File: src/rtl/report_ascii_multi.sv
// Periodic / on-demand ASCII report generator: emits "SSS c0=XXXX c1=XXXX...\r\n"
// one byte per valid&ready handshake, using counter values snapshotted at line start.
module report_ascii_multi #(
  parameter int CLK_FREQ    = 50_000_000,
  parameter int REPORT_FREQ = 2,
  parameter int NUM_CH      = 2,
  parameter int CNT_WIDTH   = 32,
  parameter int SEQ_DIGITS  = 3
) (
  input  logic                        clk,
  input  logic                        rst_n,
  input  logic                        enable,
  input  logic                        trigger,
  input  logic [NUM_CH*CNT_WIDTH-1:0] counters,
  output logic [7:0]                  data,
  output logic                        valid,
  input  logic                        ready,
  output logic                        busy,
  output logic                        dropped
);

  localparam int REPORT_COUNT = CLK_FREQ / REPORT_FREQ;
  localparam int PW           = $clog2(REPORT_COUNT);
  localparam int ND           = CNT_WIDTH / 4;
  localparam int SW           = 4 * SEQ_DIGITS;

  typedef enum logic [2:0] {
    S_IDLE,
    S_SEQ,
    S_LABEL,
    S_DIGIT,
    S_CR,
    S_LF
  } state_t;

  state_t                      state_q, state_d;
  logic [3:0]                  idx_q, idx_d;
  logic [3:0]                  ch_q, ch_d;
  logic [PW-1:0]               per_q;
  logic [SW-1:0]               seq_q, seq_snap_q;
  logic [NUM_CH*CNT_WIDTH-1:0] snap_q;
  logic                        tick, start, xfer;
  logic [3:0]                  seq_nib, cnt_nib;

  function automatic logic [7:0] hex_char(input logic [3:0] n);
    if (n < 4'd10) return 8'h30 + {4'h0, n};
    else           return 8'h37 + {4'h0, n};
  endfunction

  assign tick    = enable && (per_q == PW'(REPORT_COUNT - 1));
  assign valid   = (state_q != S_IDLE);
  assign busy    = valid;
  assign start   = !valid && (tick || trigger);
  // Requests that arrive mid-line are not queued, only flagged.
  assign dropped = valid && (tick || trigger);
  assign xfer    = valid && ready;

  always_ff @(posedge clk or negedge rst_n) begin
    if (!rst_n)                per_q <= '0;
    else if (!enable || tick)  per_q <= '0;
    else                       per_q <= per_q + 1'b1;
  end

  always_ff @(posedge clk or negedge rst_n) begin
    if (!rst_n) begin
      seq_q      <= '0;
      seq_snap_q <= '0;
      snap_q     <= '0;
    end else if (start) begin
      snap_q     <= counters;
      seq_snap_q <= seq_q;
      seq_q      <= seq_q + 1'b1;
    end
  end

  always_ff @(posedge clk or negedge rst_n) begin
    if (!rst_n) begin
      state_q <= S_IDLE;
      idx_q   <= '0;
      ch_q    <= '0;
    end else begin
      state_q <= state_d;
      idx_q   <= idx_d;
      ch_q    <= ch_d;
    end
  end

  always_comb begin
    seq_nib = '0;
    for (int d = 0; d < SEQ_DIGITS; d++)
      if (idx_q == 4'(d)) seq_nib = seq_snap_q[4*(SEQ_DIGITS-1-d) +: 4];
  end

  always_comb begin
    cnt_nib = '0;
    for (int k = 0; k < NUM_CH; k++)
      for (int d = 0; d < ND; d++)
        if (ch_q == 4'(k) && idx_q == 4'(d))
          cnt_nib = snap_q[k*CNT_WIDTH + 4*(ND-1-d) +: 4];
  end

  always_comb begin
    state_d = state_q;
    idx_d   = idx_q;
    ch_d    = ch_q;
    data    = 8'h00;
    case (state_q)
      S_IDLE: begin
        if (start) begin
          state_d = S_SEQ;
          idx_d   = '0;
          ch_d    = '0;
        end
      end
      S_SEQ: begin
        data = hex_char(seq_nib);
        if (xfer) begin
          if (idx_q == 4'(SEQ_DIGITS - 1)) begin
            state_d = S_LABEL;
            idx_d   = '0;
          end else begin
            idx_d = idx_q + 1'b1;
          end
        end
      end
      S_LABEL: begin
        case (idx_q)
          4'd0:    data = 8'h20;
          4'd1:    data = 8'h63;
          4'd2:    data = hex_char(ch_q);
          default: data = 8'h3D;
        endcase
        if (xfer) begin
          if (idx_q == 4'd3) begin
            state_d = S_DIGIT;
            idx_d   = '0;
          end else begin
            idx_d = idx_q + 1'b1;
          end
        end
      end
      S_DIGIT: begin
        data = hex_char(cnt_nib);
        if (xfer) begin
          idx_d = idx_q + 1'b1;
          if (idx_q == 4'(ND - 1)) begin
            idx_d = '0;
            if (ch_q == 4'(NUM_CH - 1)) begin
              state_d = S_CR;
            end else begin
              state_d = S_LABEL;
              ch_d    = ch_q + 1'b1;
            end
          end
        end
      end
      S_CR: begin
        data = 8'h0D;
        if (xfer) state_d = S_LF;
      end
      S_LF: begin
        data = 8'h0A;
        if (xfer) state_d = S_IDLE;
      end
      default: state_d = S_IDLE;
    endcase
  end

endmodule

File: config.mk
export PLATFORM = ihp-sg13g2
export DESIGN_NAME = report_ascii_multi
export DESIGN_NICKNAME = d
export VERILOG_FILES = /design/src/rtl/report_ascii_multi.sv
export SDC_FILE = /design/constraint.sdc
export NUM_CORES = 1
export LEC_CHECK = 0
export BUFFER_PORTS_ARGS = -buffer_cell sg13g2_buf_4
export CAP_MARGIN = 40
export CORE_MARGIN = 20
export CORE_UTILIZATION = 25
export DETAILED_ROUTE_END_ITERATION = 16
export MAX_ROUTING_LAYER = Metal4
export PLACE_DENSITY_LB_ADDON = 0.15
export SLEW_MARGIN = 0
export SYNTH_ARGS = -nofsm -noshare
export SYNTH_HDL_FRONTEND = slang
export SYNTH_SLANG_ARGS = --single-unit
export TNS_END_PERCENT = 100
File: constraint.sdc
create_clock -name clk -period 2 [get_ports clk]
set_input_delay 0.3 -clock clk [delete_from_list [all_inputs] [get_ports clk]]
set_output_delay 0.3 -clock clk [all_outputs]
set_load 0.02 [all_outputs]
==> run_results.csv, run 1 <==
group,metric,value,unit
floorplan,nWellTaps,0,
timing,fanout_violations,1,
run_status,violations,"fanout limit, setup timing",
synth,synth_top_cell_by_area,"dfrbpq_1",
synth,ys_seq_area_share,51.60,%
place,globalplace.congestion,0.6423,
clock_tree,clock-sinks,124,
global_route,grt_max_degree,17,
timing,grt_setup_unrepaired,"yes",
place,dp_cells,735,
global_route,grt_pass1_wl,40170,um
synth,synthDominantCellAreaShare,51.60,%
place,place_ws,0.02919,ns
worst_setup_path,start_kind,"register",
timing,skew,0.003596,ns
clock_tree,cts-buffers-inserted,49,
timing,hold_violations,0,
timing,whs,0.1006,ns
timing,tns,-1.394,ns
timing,fin_ws,-0.2587,ns
power_and_ir_drop,vdd_drop_max,15050,uV
synth,yosysMostFrequentCell,"dfrbpq_1",
routing,drtPass1Iterations,4,
worst_setup_path,criticalPathCategory,"register to output pin",
worst_setup_path,crit_fanout,4,
layout,finalNetCount,873,
routing,via_count,4983,
layout,layout.cells.non_filler,806,
power_and_ir_drop,leakage,2030,nW
worst_setup_path,crit_path_end_kind,"output pin",
timing,slew_violations,0,
global_route,grt_usage,7.519,%
routing,drt-total-wl,26360,um
timing,maxSlewHeadroom,84.30,%
routing,wl_metal4,856,um
clock_tree,h-tree-depth,5,
synth,synth_ff_type,"dfrbpq_1",
routing,drt-metal2-wl,13760,um
place,placed_cell_area,0.01326,mm^2
routing,drt-initial-drc-count,274,
layout,drive_gt1_share,23.20,%
place,port_buffers,78,
timing,final-setup-viol-count,7,
place,dp_hpwl,21020,um
floorplan,fp.coreArea,0.04582,mm^2
synth,syn_area_per_cell,19.30,um^2
routing,dr_wl_metal3,11750,um
synth,yosysWarnings,1,
synth,syn_inst,610,
floorplan,dieArea,0.06605,mm^2
floorplan,io_pins,80,
floorplan,die_height,257.0,um
routing,viasPerCell,6.182,
timing,post-route-period-util,112.9,%
run_status,status,"complete, but fails checks",
global_route,antenna_found_initial,0,
timing,min_period,2.259,ns
routing,routedWlPerCell,32.71,um
layout,area_growth,28.48,%
layout,diodes,0,
routing,drtAntennaViolNets,0,
synth,ys_ff_latch,124,
power_and_ir_drop,p_total,11.48,mW
layout,final_area,0.01512,mm^2
layout,fin_util,33.01,%
clock_tree,cts-root-buf,"buf_8",
clock_tree,insertion_delay,0.37,ns
floorplan,initial_core_util,25.69,%
clock_tree,cts.path.max_buffers,3,
worst_hold_path,hold_class,"input pin to register",
global_route,grt_pass1_vias,5571,
synth,synthTopCellsByArea,"dfrbpq_1 (52%), mux2_1 (15%), nor2_1 (3.1%)",
synth,synth_common_cells,"dfrbpq_1 (124), mux2_1 (95), nor2_1 (51)",
power_and_ir_drop,power_density,759.1,mW/mm^2
run,drv_cap,0,
clock_tree,tritoncts,"built",
synth,syn-num-nets,679,
timing,tightest_slew,0.3936,ns
synth,synth_area,0.01177,mm^2
floorplan,die_w,257.0,um
timing,max_freq,442.7,MHz
worst_setup_path,crit_required,1.70,ns
worst_setup_path,critPathArrivalTime,1.96,ns
global_route,grt_overflow,0,
synth,synth_cell_types,37,
clock_tree,clk_pin_slew_worst_paths,0.03,ns
floorplan,rows,56,
routing,drc,0,
==> power by group <==
part / switching [mW] / internal (mW)
logic: 1.49 / 1.79
clock network: 0.952 / 2.37
registers: 0.405 / 4.47
==> layer usage <==
layer   vias to the layer above  part of all wire (%)  track usage [%]
Metal4                        0                   3.2           0.1519
Metal3                      104                    45            8.860
Metal1                     2629                     -                -
Metal5                        -                     0                -
Metal2                     2250                    52            13.18
==> flip-flops by register name, summed over array words and instances (netlist names) <==
| name | cells |
|---|---|
| seq_q | 12 |
| snap_q | 64 |
| idx_q | 4 |
| ch_q | 4 |
| per_q | 25 |
| seq_snap_q | 12 |
| state_q | 3 |
==> area by class of cell <==
type                    instances  area, um^2
clock buffers                  49        1504
clock inverters                 4       21.77
fillers                      2934       30700
inverters                      18       99.79
multi-input cells             427        5196
flip-flops and latches        124        6082
tie cells                       1       7.258
repair buffers                183        2214
==> worst max-delay path, cell delays in order (launching register included) <==
cell and delay [ns]:
dfrbpq_2 0.23, mux2_1 0.21, a221oi_1 0.18, a21o_1 0.16, and3_1 0.13, a221oi_1 0.11
buf_2 0.14, a221oi_1 0.22, nand2b_1 0.14, buf_8 0.09
==> cell usage in the layout, fill, tap and decap left out, types with 2 or more instances in the layout <==
master / count
xnor2_1: 21
nor3_2: 2
a22oi_1: 10
and3_1: 7
o21ai_1: 30
and2_2: 3
nor4_1: 5
nor2_1: 49
a21oi_1: 26
nor3_1: 7
a21o_1: 8
buf_4: 77
inv_1: 21
dfrbpq_1: 120
or2_1: 5
nand2_2: 3
nor2b_1: 13
buf_2: 18
nand3_1: 19
mux2_1: 95
or4_1: 2
and2_1: 13
nand4_1: 14
xor2_1: 21
buf_16: 16
nand2_1: 29
nand2b_1: 13
nor2b_2: 6
dfrbpq_2: 4
nor2_2: 4
nor4_2: 2
and4_1: 6
a221oi_1: 9
buf_8: 51
buf_1: 70
mux4_1: 3
==> worst paths after layout <==
kind / slack (ns) / cells after the start / endpoint / startpoint
setup / recovery: -0.26 / 9 / data[5] / ch_q[0]
hold / removal: 0.10 / 3 / snap_q[30] / counters[30]
setup reg to reg: 0.31 / 8 / per_q[22] / per_q[0]
hold reg to reg: 0.28 / 1 / seq_q[11] / seq_q[11]
max in group asynchronous: 1.24 / 4 / snap_q[48] / rst_n
min in group asynchronous: 0.15 / 1 / seq_q[11] / rst_n
==> kinds of logic (layout without fill, tap and decap cells) <==
logic type      count (synthesis)  count (layout)  synth area share, %
compound gates                 83              83                7.210
other cells                     1               1              0.06165
simple gates                  204             204                15.69
mux                            98              98                15.61
xor+xnor                       42              42                5.179
flops                         124             124                51.60
buf+inv                        58             254                4.639
==> what timing repair did <==
action / 4_1_cts / 5_1_grt
setup endpoints to repair: 7 / 8
resized for setup: 31 / 9
pin swaps: 15 / 6
hold buffers: 0 / 0
setup buffers: 16 / 2
No activity file was read; power rests on OpenSTA's default activity.
==> run 2, diff against run 1 <==
--- a/config.mk
+++ b/config.mk
@@ -12,6 +12,7 @@
 export DETAILED_ROUTE_END_ITERATION = 16
 export MAX_ROUTING_LAYER = Metal4
 export PLACE_DENSITY_LB_ADDON = 0.15
+export SETUP_SLACK_MARGIN = 0.05
 export SLEW_MARGIN = 0
 export SYNTH_ARGS = -nofsm -noshare
 export SYNTH_HDL_FRONTEND = slang
==> run 2 against run 1 <==
Net effect: the run still ends with fanout limit, setup timing unresolved; non-clock buffer count unchanged; first-iteration DRC count decreased by 1.5%; hold slack got worse by 0.0013 ns; global-route usage unchanged; sequential power about the same; cell count unchanged; total power decreased by 0.21%; die area unchanged; count of clock-buffer cells in the layout unchanged.
==> run_results.csv, run 2 (same netlist as run 1, synthesis figures left out) <==
group,metric,value,unit
run_status,status,"complete, but fails checks",
run_status,violations,"fanout limit, setup timing",
routing,viasPerCell,6.213,
place,place_ws,0.02919,ns
floorplan,initial_core_util,25.69,%
clock_tree,cts.path.max_buffers,3,
timing,hold_violations,0,
layout,final_cell_mix,"dfrbpq_1 (118), mux2_1 (95), buf_4 (77), buf_1 (70), buf_8 (50)",
clock_tree,h-tree-depth,5,
worst_setup_path,crit_required,1.70,ns
power_and_ir_drop,power_density,758.2,mW/mm^2
worst_setup_path,start_kind,"register",
layout,top_register,"snap_q",
timing,final-setup-viol-count,7,
place,port_buffers,78,
timing,post-route-period-util,113.1,%
layout,reg.largest.list,"snap_q x64, per_q x25",
clock_tree,hold_buffers,0,
clock_tree,clk_pin_slew_worst_paths,0.03,ns
floorplan,dieArea,0.06605,mm^2
floorplan,io_pins,80,
worst_hold_path,hold_class,"input pin to register",
global_route,grt_overflow,0,
layout,finalNetCount,873,
routing,via_count,5008,
routing,drtAntennaViolNets,0,
place,dp_cells,735,
worst_setup_path,crit_path_end_kind,"output pin",
routing,drt-initial-drc-count,270,
timing,fin_ws,-0.2612,ns
timing,tightest_slew,0.3939,ns
timing,grt_setup_unrepaired,"yes",
layout,diodes,0,
power_and_ir_drop,vdd_drop_max,15050,uV
layout,largest_reg_flops,64,
place,globalplace.congestion,0.6423,
worst_setup_path,reg2reg_depth,9,
layout,fill_cells,2938,
global_route,antenna_found_initial,0,
timing,skew,0.003982,ns
timing,min_period,2.261,ns
layout,final_common_cell,"dfrbpq_1",
clock_tree,cts-buffers-inserted,49,
timing,max_freq,442.2,MHz
timing,maxSlewHeadroom,84.29,%
routing,drc,0,
global_route,grt_pass1_wl,40170,um
layout,drive_gt1_share,23.33,%
timing,slew_violations,0,
worst_setup_path,crit_fanout,4,
timing,fanout_violations,1,
clock_tree,clock-sinks,124,
worst_setup_path,criticalPathCategory,"register to output pin",
layout,layout.cells.non_filler,806,
floorplan,die_height,257.0,um
power_and_ir_drop,p_total,11.46,mW
floorplan,rows,56,
global_route,grt_max_degree,17,
clock_tree,insertion_delay,0.37,ns
routing,drtPass1Iterations,4,
run,drv_cap,0,
floorplan,nWellTaps,0,
place,dp_hpwl,21020,um
global_route,grt_usage,7.519,%
clock_tree,cts-root-buf,"buf_8",
floorplan,fp.coreArea,0.04582,mm^2
timing,tns,-1.389,ns
routing,drt-total-wl,26340,um
worst_hold_path,worstHoldPathCells,3,
clock_tree,tritoncts,"built",
floorplan,die_w,257.0,um
global_route,grt_pass1_vias,5571,
power_and_ir_drop,leakage,2031,nW
worst_setup_path,critPathArrivalTime,1.96,ns
layout,area_growth,28.38,%
routing,routedWlPerCell,32.68,um
[run 2: final cells by class]
cell class,instances,area [um^2],area share [%]
tie cells,1,7.258,0.04803
flip-flops and latches,124,6086,40.27
clock inverters,4,21.77,0.1441
clock buffers,49,1504,9.953
multi-input cells,427,5195,34.37
inverters,18,99.79,0.6603
repair buffers,183,2199,14.55
[run 2: metal layers]
| layer | global-route usage, % | wire [um] |
|---|---|---|
| Metal5 | - | 0 |
| Metal4 | 0.1519 | 777 |
| Metal3 | 8.860 | 11760 |
| Metal2 | 13.18 | 13810 |
[run 2: what timing repair did]
action / in CTS / in global routing
gates resized for setup: 31 / 8
endpoints found under the setup margin: 7 / 8
pin swaps: 15 / 8
setup buffers: 16 / 2
[run 2: report_power, final]
| group | switching [mW] | total (mW) | internal, mW |
|---|---|---|---|
| Clock | 0.956 | 3.33 | 2.37 |
| Sequential | 0.402 | 4.87 | 4.47 |
| Combinational | 1.49 | 3.26 | 1.77 |
| Total | 2.85 | 11.5 | 8.61 |
[run 2: worst paths after layout]
path                                    from    endpoint  slack [ns]
worst max-delay path                 ch_q[0]     data[5]       -0.26
worst min-delay path            counters[30]  snap_q[30]         0.1
worst max register to register      per_q[0]   per_q[22]        0.30
worst min register to register     seq_q[11]   seq_q[11]        0.28
max in group asynchronous              rst_n  snap_q[48]        1.24
min in group asynchronous              rst_n   seq_q[11]        0.15
[run 2: critical path: stages (launching register included)]
cell and delay (ns):
dfrbpq_2 0.23, mux2_1 0.21, a221oi_1 0.18, a21o_1 0.15, and3_1 0.13, a221oi_1 0.11
buf_2 0.14, a221oi_1 0.22, nand2b_1 0.14, buf_8 0.09
[run 2: per-stage QoR]
stage | utilization (%) | hold WS [ns] | instance area [um^2]
6_report | 32.98 | 0.09934 | 15110
4_1_cts | 32.86 | 0.06776 | 15060
3_5_place_dp | 28.94 | 0.2795 | 13260
3_3_place_gp | 28.94 | 0.2764 | 13260
5_1_grt | 32.98 | 0.07046 | 15110
2_1_floorplan | - | 0.2599 | 11770
